File: config.mk
export PLATFORM = asap7
export DESIGN_NAME = mips_mem_loader
export DESIGN_NICKNAME = d
export VERILOG_FILES = /design/src/rtl/mips_mem_loader.sv
export SDC_FILE = /design/constraint.sdc
export NUM_CORES = 1
export LEC_CHECK = 0
export ABC_AREA = 1
export BUFFER_PORTS_ARGS = -buffer_cell BUFx3_ASAP7_75t_R
export CELL_PAD_IN_SITES_DETAIL_PLACEMENT = 1
export CELL_PAD_IN_SITES_GLOBAL_PLACEMENT = 1
export CORE_MARGIN = 0.5
export CORE_UTILIZATION = 50
export CORNER = BC
export CTS_BUF_LIST = BUFx2_ASAP7_75t_R BUFx4_ASAP7_75t_R BUFx8_ASAP7_75t_R
export DETAILED_ROUTE_END_ITERATION = 12
export HOLD_SLACK_MARGIN = 3.0
export PLACE_DENSITY_LB_ADDON = 0.25
export SLEW_MARGIN = 30
export SYNTH_ARGS = -nofsm -noshare
export SYNTH_HDL_FRONTEND = slang
export SYNTH_SLANG_ARGS = --single-unit
File: constraint.sdc
# times in ps, capacitances in fF
create_clock -name clk -period 374 [get_ports clk]
set_clock_uncertainty 5 [all_clocks]
set_input_delay 18.7 -clock clk [delete_from_list [all_inputs] [get_ports clk]]
set_output_delay 18.7 -clock clk [all_outputs]
set_load 1 [all_outputs]
File: src/rtl/mips_mem_loader.sv
// mips_mem_loader: boot-time loader that turns a framed byte stream
// (LEN_HI, LEN_LO, then 4*N big-endian data bytes) into sequential 32-bit
// RAM writes while holding the CPU in reset.
// Optional build macro: MEM_LOADER_CHECKSUM_EN adds a trailing XOR checksum
// byte after the last data word; a mismatch ends the load in the error state.
module mips_mem_loader #(
  parameter int ADDR_W    = 8,
  parameter int DATA_W    = 32,
  parameter int BASE_ADDR = 0
) (
  input  logic              clk,
  input  logic              res,
  input  logic              start,
  input  logic              s_valid,
  input  logic [7:0]        s_data,
  output logic              s_ready,
  output logic              mem_we,
  output logic [ADDR_W-1:0] mem_addr,
  output logic [DATA_W-1:0] mem_wdata,
  output logic              cpu_hold,
  output logic              busy,
  output logic              done,
  output logic              err,
  output logic [ADDR_W:0]   words_loaded
);

`ifdef MEM_LOADER_CHECKSUM_EN
  typedef enum logic [2:0] {
    S_IDLE, S_LEN_HI, S_LEN_LO, S_DATA, S_WRITE, S_DONE, S_ERR, S_CHK
  } state_t;
`else
  typedef enum logic [2:0] {
    S_IDLE, S_LEN_HI, S_LEN_LO, S_DATA, S_WRITE, S_DONE, S_ERR
  } state_t;
`endif

  // Largest legal word count is the full RAM depth (every word written once).
  localparam logic [16:0]       DEPTH = 17'(1) << ADDR_W;
  localparam logic [ADDR_W-1:0] BASE  = ADDR_W'(BASE_ADDR);

  state_t              state_q, state_d;
  logic [15:0]         len_q;
  logic [1:0]          byte_cnt_q;
  logic [DATA_W-9:0]   wbuf_q;
  logic                xfer;
  logic                restart;
  logic [15:0]         n_word;
  logic [ADDR_W:0]     wl_next;
  logic                last_word;
`ifdef MEM_LOADER_CHECKSUM_EN
  logic [7:0]          chk_q;
`endif

  assign xfer      = s_valid && s_ready;
  assign restart   = start && (state_q == S_IDLE || state_q == S_DONE || state_q == S_ERR);
  assign n_word    = {len_q[15:8], s_data};
  // words_loaded doubles as the running word index of the current load.
  assign wl_next   = words_loaded + 1'b1;
  assign last_word = (17'(wl_next) == {1'b0, len_q});

  assign mem_we   = (state_q == S_WRITE);
  assign done     = (state_q == S_DONE);
  assign err      = (state_q == S_ERR);
  assign cpu_hold = (state_q != S_DONE);

  // Next-state decode; s_ready depends only on state, never on s_valid.
  always_comb begin
    state_d = state_q;
    s_ready = 1'b0;
    busy    = 1'b0;
    case (state_q)
      S_IDLE: begin
        if (start) state_d = S_LEN_HI;
      end
      S_LEN_HI: begin
        s_ready = 1'b1;
        busy    = 1'b1;
        if (xfer) state_d = S_LEN_LO;
      end
      S_LEN_LO: begin
        s_ready = 1'b1;
        busy    = 1'b1;
        if (xfer) begin
          if (n_word == 16'd0)                state_d = S_DONE;
          else if ({1'b0, n_word} > DEPTH)    state_d = S_ERR;
          else                                state_d = S_DATA;
        end
      end
      S_DATA: begin
        s_ready = 1'b1;
        busy    = 1'b1;
        if (xfer && byte_cnt_q == 2'd3) state_d = S_WRITE;
      end
      S_WRITE: begin
        busy = 1'b1;
`ifdef MEM_LOADER_CHECKSUM_EN
        if (last_word) state_d = S_CHK;
`else
        if (last_word) state_d = S_DONE;
`endif
        else           state_d = S_DATA;
      end
`ifdef MEM_LOADER_CHECKSUM_EN
      S_CHK: begin
        s_ready = 1'b1;
        busy    = 1'b1;
        if (xfer) state_d = (s_data == chk_q) ? S_DONE : S_ERR;
      end
`endif
      S_DONE, S_ERR: begin
        if (start) state_d = S_LEN_HI;
      end
      default: state_d = S_IDLE;
    endcase
  end

  // State, length capture, word assembly and RAM write-port registers.
  always_ff @(posedge clk) begin
    if (res) begin
      state_q      <= S_IDLE;
      len_q        <= '0;
      byte_cnt_q   <= '0;
      wbuf_q       <= '0;
      mem_addr     <= '0;
      mem_wdata    <= '0;
      words_loaded <= '0;
`ifdef MEM_LOADER_CHECKSUM_EN
      chk_q        <= '0;
`endif
    end else begin
      state_q <= state_d;
      if (restart) begin
        words_loaded <= '0;
        byte_cnt_q   <= '0;
`ifdef MEM_LOADER_CHECKSUM_EN
        chk_q        <= '0;
`endif
      end
      if (xfer) begin
        case (state_q)
          S_LEN_HI: len_q[15:8] <= s_data;
          S_LEN_LO: len_q[7:0]  <= s_data;
          S_DATA: begin
            byte_cnt_q <= byte_cnt_q + 2'd1;
            wbuf_q     <= {wbuf_q[DATA_W-17:0], s_data};
`ifdef MEM_LOADER_CHECKSUM_EN
            chk_q      <= chk_q ^ s_data;
`endif
            // 4th byte: present the finished word for the WRITE cycle.
            if (byte_cnt_q == 2'd3) begin
              mem_wdata <= {wbuf_q, s_data};
              mem_addr  <= BASE + words_loaded[ADDR_W-1:0];
            end
          end
          default: ;
        endcase
      end
      if (state_q == S_WRITE) words_loaded <= wl_next;
    end
  end

endmodule

After elaboration in Yosys (flattened, before gate mapping)
Cells that the tools add are included.
- register bits: 94
- logic and storage cells: 55
- eq/ne operators: 13
- reductions and logical operators: 16
- add/sub/neg operators: 2
- $lt $le $gt $ge: 1
- muxes and demuxes: 15
- operators by type and width (kind ; count):
    $mux 3 ; 7
    $mux 9 ; 2
    $eq 9x16->1 ; 1
    $gt 16x9->1 const B ; 1
    $logic_not 16->1 ; 1
    $pmux 3 s5 ; 1
    $add 9x1->9 const B ; 1
    $eq 3x3->1 const B ; 3
    $eq 3x2->1 const B ; 2
    $mux 2 ; 3
    $ne 2x2->1 const B ; 3
    $reduce_and 2->1 ; 3
    $reduce_or 3->1 ; 2
    $reduce_and 4->1 ; 1
    $reduce_or 4->1 ; 1
    $eq 3x1->1 const B ; 1
    $logic_and 1x1->1 ; 3
    $logic_not 3->1 ; 1
    $ne 3x3->1 const B ; 1
    $reduce_and 3->1 ; 1
    $add 2x1->2 const B ; 1
    $eq 2x2->1 const B ; 1
    $logic_or 1x1->1 ; 2
    $mux 1 ; 2
    2 further kinds ; 2

Longest topological paths before layout
Gate-level depths: netlist of the first run.
- word-level depth: 7
- depth in mapped cells: 11
- gate-level depth less buffers: 11

Worst setup path before layout of the first run
Ideal clock, no wire load.
- path kind: reg2reg
- from: register words_loaded[0]
- to: register state_q[1]
- cell stages (with the launch flop): 11
- path buffers: 0
- period minus slack after synthesis: 214.5 ps
- setup slack: 159.5 ps
- data required time: 353.7 ps
- arrival time: 194.2 ps
- cell sequence: DFFHQNx1 -> NOR2x2 -> NAND2x2 -> INVx4 -> NAND2x2 -> XOR2x1 -> XOR2x1 -> INVx2 -> NAND2x1 -> OAI21x1 -> AOI21x1
- longest elaborated chain between the ends: 4
- ends and longest elaborated chain (element ; RTL line ; RTL):
    from (decl) ; 24 ; output logic [ADDR_W:0] words_loaded
    from (signal assigned) ; 158 ; if (state_q == S_WRITE) words_loaded <= wl_next;
    $add 9x1->9 ; 58 ; assign wl_next = words_loaded + 1'b1;
    $eq 9x16->1 ; 59 ; assign last_word = (17'(wl_next) == {1'b0, len_q});
    $mux 3 ; 99 ; if (last_word) state_d = S_DONE;
    $pmux 3 s5 ; 71 ; case (state_q)
    to (signal assigned) ; 131 ; state_q <= state_d;
    to (decl) ; 41 ; state_t state_q, state_d;
Every way passes these cells.
A chain may end at the register's enable or synchronous reset.

Final worst setup path of the first run
- from: register state_q[0]
- to: register mem_addr[4]
- longest elaborated chain between the ends: 5
- ends and longest elaborated chain (element ; RTL line ; RTL):
    $eq 3x2->1 (tied with other cells) ; 71, 140 ;
    $reduce_or 3->1 (no line) ; n/a ;
    $mux 1 ; 71 ;
    $logic_and 1x1->1 ; 54 ; assign xfer = s_valid && s_ready;
    $reduce_and 3->1 (no line) * ; n/a ;
    to (signal assigned) ; 152 ; mem_addr <= BASE + words_loaded[ADDR_W-1:0];
    to (decl) ; 18 ; output logic [ADDR_W-1:0] mem_addr,
Every way passes the cells marked *; elsewhere a longest branch is shown, timed or not.

==> flow_summary.ini, run 1 <==
[run_status]
outcome = completed

[finish]
fin_nets = 631
drive_gt1_frac = 0.4151
area_growth_pct = 15.07
instances_no_fill = 708
diodes = 0

[power]
pwr_density_cell_mw_per_mm2 = 12830
leakagePower_uw = 0.05392
irDropWorstVdd_mv = 3.952

[placement]
hpwl_um = 858.1
routabilityCongestion = 0.5281
placedCellCount = 668
numPortBuffers = 66

[drt]
drcViolationCount = 0
drt-wirelength-per-cell_um = 1.756
dr.pass1.iters = 3
dr_wl_m4_um = 60
wl_m2_um = 550
ant_nets = 0
vias = 4501
drt_iter0_markers = 116
viasPerCell = 6.357
dr_wl_m3_um = 604
finalWirelength_um = 1243

[worst_setup_path]
end_kind = flop
crit_path_end = mem_addr[4]
crit_arrival_ps = 303
cp_max_fo = 27
path_cells = NAND2x2, AND3x1, AND3x1, NAND2x2, BUFx3, NAND2x1, OA211x2
crit_start = state_q[0]
ff2ff_setup_slack_ps = 107
cpPeakStageDelay_ps = 61
path_class = flop to flop
reg2reg_from = state_q[0]
crit_path_start_kind = flop
slowest_stage = DFFHQNx1
r2r_cells = 7
required_ps = 410
reg2reg_to = mem_addr[4]

[yosys]
syn-num-nets = 556
yosysUniqueCellTypes = 25
syn_area_um2 = 66.49
synth_flop_cell = DFFHQNx1
ys_seq_elements = 94
synth_cells = 544
synth-async-reset-ratio = 0
synth_area_per_cell_um2 = 0.1222
ys_warn_count = 1
ys_seq_area_frac = 0.4123

[die]
fp.dieH_um = 12.53
pin_count = 67
start_util = 0.5121
rows = 42
die_w_um = 12.53
dieArea_um2 = 157.0
fp.coreArea_um2 = 129.8

[clocking]
cts_setup_buffers = 0
clockRootBuffer = BUFx4
clkSinkCount = 94
cts_buffer_depth = 2
clk_latency_ps = 49
numCtsBuffers = 9
clk_pin_slew_ps = 21
cts_tree = done
h-tree-depth = 3

[timing]
tns_ps = 0
hold_viol_final = 0
timing.fmax_ghz = 3.746
report.final.slew_viol_count = 0
worst_pin_slew_ps = 100.8
rsz0062_at_grt = no
period_share = 0.7138
relSlewSlack = 0.6849
setup_viol = 0
period_needed_ps = 267.0

[global_routing]
grt_pass1_vias = 4361
top_usage_layer = M2
grt_overflow = 0
grt_use_m2 = 0.2420
grt_use_total = 0.1024
use_m3 = 0.2014
grt_pass1_wl_um = 2014
globalRoutem4Util = 0.02295
grt_max_degree = 92

[run]
cap_viol_max_count = 0

[worst_hold_path]
hold_class = input port to flop
## how the worst min path moves through the flow
stage                     cells past startpoint  startpoint          to  slack [ps]
after global routing                          4   s_data[5]   wbuf_q[5]           4
after floorplan                               2         res  state_q[0]          19
final                                         4   s_data[5]   wbuf_q[5]           5
after CTS                                     5         res  state_q[2]           3
after detailed placement                      3         res  state_q[1]          33
after global placement                        3         res  state_q[2]          33
## power breakdown
part	internal [uW]	switching, uW
Sequential	428	28.5
Combinational	132	158
Clock	100	133
Total	661	320
## cells by family (layout without fill, tap and decap cells)
logic type,after synthesis,count (layout),synth area share
flops,94,94,0.4123
xor+xnor,10,10,0.02456
simple gates,143,143,0.2046
buf+inv,151,231,0.1217
compound gates,146,146,0.2368
## placed cells by master (no fill, tap or decap), types with 3 or more instances in the layout
cell type,n
AND2x2,16
OA211x2,57
AO21x1,17
XOR2x2,8
AND3x1,10
INVx1,114
OA21x2,54
INVx4,3
BUFx4,9
NOR2x1,25
BUFx3,69
BUFx8,3
DFFHQNx1,94
NAND2x1,74
INVx2,6
BUFx2,22
NAND2x2,5
OAI21x1,10
AOI21x1,8
NAND3x1,8
## per-stage QoR
stage	total power [uW]	hold slack, ps	util	worst slack [ps]	area (um^2)
after detailed placement	754.0	33.40	0.5582	111.5	72.46
after global placement	750.6	33.40	0.5582	115.0	72.46
after floorplan	718.0	18.53	-	159.5	66.48
final	981.4	5.239	0.5893	107.0	76.50
after CTS	981.5	3.003	0.5832	112.1	75.71
after global routing	1013	3.548	0.5893	97.52	76.50
## critical path: cells and delay by family (launching register included)
kind | cells | cell delay, ps
AO/OA/AOI/OAI | 1 | 20
buffers and inverters | 1 | 43
flip-flops | 1 | 61
AND/OR/NAND/NOR | 5 | 116
## cell type report
type / count / area (um^2)
fill: 975 / 53.32
inverter: 121 / 5.438
multi-input combinational: 299 / 30.98
timing repair buffer: 94 / 8.427
clock buffer: 12 / 1.443
clock inverter: 4 / 0.3499
sequential: 94 / 27.41
tap: 84 / 2.449
## layer usage
layer | share of wire | up-vias
M4 | 0.048 | 38
M6 | 0 | 0
M5 | 0.023 | 0
M2 | 0.44 | 2440
M7 | 0 | -
M1 | - | 1857
M3 | 0.49 | 166
## sequential cells by signal (all words and copies together) (netlist names)
signal        flops
words_loaded      9
state_q           3
wbuf_q           24
byte_cnt_q        2
mem_wdata        32
mem_addr          8
len_q            16
## synth_stat cells (8+ instances only)
library cell / instances / area share
BUFx3: 8 / 0.011
NOR2x1: 25 / 0.033
AO21x1: 17 / 0.022
BUFx2: 17 / 0.019
AOI21x1: 8 / 0.014
NAND2x1: 74 / 0.097
AND3x1: 10 / 0.013
OAI21x1: 10 / 0.018
XOR2x2: 8 / 0.019
AND2x2: 16 / 0.021
INVx1: 115 / 0.076
OA211x2: 57 / 0.10
DFFHQNx1: 94 / 0.41
NAND3x1: 8 / 0.019
OA21x2: 54 / 0.083
## timing repair
action	4_1_cts	5_1_grt
hold endpoints to repair	31	2
resized for setup	0	0
hold buffers	20	2
Note: power is estimated with default switching activity, not from simulation.
==> inputs of run 2 (changes only) <==
CORE_UTILIZATION = 42   (was 50)
clock period = 240 ps   (was 374 ps; I/O delays follow)
==> flow_summary.ini, run 2 (synthesized netlist as in run 1, its figures left out) <==
[timing]
hold_viol_final = 0
setup_viol = 0
period_needed_ps = 226.2
whs_ps = 4.974
worst_pin_slew_ps = 102.3
fin_ws_ps = 13.81
timing.fmax_ghz = 4.421
relSlewSlack = 0.6804
report.final.slew_viol_count = 0
period_share = 0.9425
tns_ps = 0
rsz0062_at_grt = no

[die]
pin_count = 67
fp.coreArea_um2 = 155.6
dieArea_um2 = 184.4
rows = 46
start_util = 0.4273
die_w_um = 13.58
fp.dieH_um = 13.58

[power]
p_comb_frac = 0.312
pwr_density_cell_mw_per_mm2 = 19650
seqPwrFrac = 0.459
irDropWorstVdd_mv = 4.479
leakagePower_uw = 0.05498
clock_power_share = 0.229
p_int_uw = 1017
sw_frac_of_total = 0.3366
switching_power_uw = 515.9

[global_routing]
grt_overflow = 0
grt_use_total = 0.09270
grt_pass1_vias = 4482
grt_max_degree = 40
grt_pass1_wl_um = 2152

[finish]
area_growth_pct = 17.35
diodes = 0
layout_commonest_cell = INVx1
largest_reg_flops = 32
instances_no_fill = 736
fin_nets = 651
regMostFlops = mem_wdata
nFillCells = 1082
final_cell_mix = 114 x INVx1, 93 x DFFHQNx1, 74 x NAND2x1, 74 x BUFx3, 57 x OA211x2
drive_gt1_frac = 0.4348
top_regs = mem_wdata x32, wbuf_q x24, len_q x16

[placement]
placedCellCount = 683
hpwl_um = 915.1
numPortBuffers = 66
pre_cts_ws_ps = 14.27
routabilityCongestion = 0.5206

[clocking]
clockRootBuffer = BUFx4
clk_pin_slew_ps = 22
cts_setup_buffers = 0
numCtsBuffers = 9
cts_buffer_depth = 2
cts_tree = done
clk_latency_ps = 50
clkSinkCount = 94
h-tree-depth = 3

[run]
cap_viol_max_count = 0

[drt]
ant_nets = 0
drt-wirelength-per-cell_um = 1.784
vias = 4574
dr_wl_m3_um = 625
dr.pass1.iters = 4
finalWirelength_um = 1313
viasPerCell = 6.215
dr_wl_m4_um = 74
drt_iter0_markers = 121
wl_m2_um = 582
drcViolationCount = 0

[worst_setup_path]
crit_arrival_ps = 263
required_ps = 277
reg2reg_from = state_q[0]
cp_max_fo = 34
crit_start = state_q[0]
crit_path_start_kind = flop
path_class = flop to flop
end_kind = flop

[worst_hold_path]
hold_class = input port to flop
hp-start = s_data[5]

[run_status]
outcome = completed
[run 2: power groups by stage]
stage	Clock (uW)	Sequential (uW)	Combinational (uW)
detailed placement	0	728	461
global route	374	707	505
finish	351	704	478
global placement	0	728	457
CTS	358	703	480
floorplan	0	721	398
[run 2: layout make-up]
type | instances | area, um^2 | area share
Clock buffer | 11 | 1.166 | 0.01495
Clock inverter | 5 | 0.7144 | 0.009157
Inverter | 121 | 5.438 | 0.06971
Multi-Input combinational cell | 299 | 30.98 | 0.3971
Sequential cell | 94 | 27.43 | 0.3515
Tap cell | 92 | 2.683 | 0.03439
Timing Repair Buffer | 114 | 9.608 | 0.1232
[run 2: final timing paths]
path	slack, ps	endpoint	depth (start not counted)
hold reg to reg	40	wbuf_q[17]	2
setup reg to reg	14	mem_addr[6]	7
hold / removal	5	mem_wdata[5]	4
setup / recovery	14	mem_addr[6]	7
[run 2: critical path, stage by stage, from the launching register on]
cell and delay, ps:
DFFHQNx2 59, NAND2x2 19, AND3x1 23, AND3x1 27
NAND2x2 14, BUFx6f 23, NAND2x1 14, OA211x2 21
[run 2: metrics by stage]
| stage | cell area (um^2) | total power, uW | utilization |
|---|---|---|---|
| after global routing | 78.02 | 1586 | 0.5014 |
| after CTS | 77.86 | 1541 | 0.5004 |
| after floorplan | 66.48 | 1119 | - |
| final | 78.02 | 1533 | 0.5014 |
| after global placement | 73.42 | 1184 | 0.4719 |
| after detailed placement | 73.42 | 1190 | 0.4719 |
[run 2: timing repair]
item	4_1_cts	5_1_grt
gates resized for setup	0	1
hold buffers	35	2
endpoints found under the setup margin	0	1
hold endpoints to repair	37	2
[run 2: routing by layer]
metal | GRT usage | share of wire | vias up
M1 | - | - | 1896
M3 | 0.1802 | 0.48 | 170
M4 | 0.02245 | 0.056 | 38
M6 | 0 | 0 | 0
M5 | 0.02821 | 0.023 | 0
M7 | 0 | 0 | -
M2 | 0.2208 | 0.44 | 2470
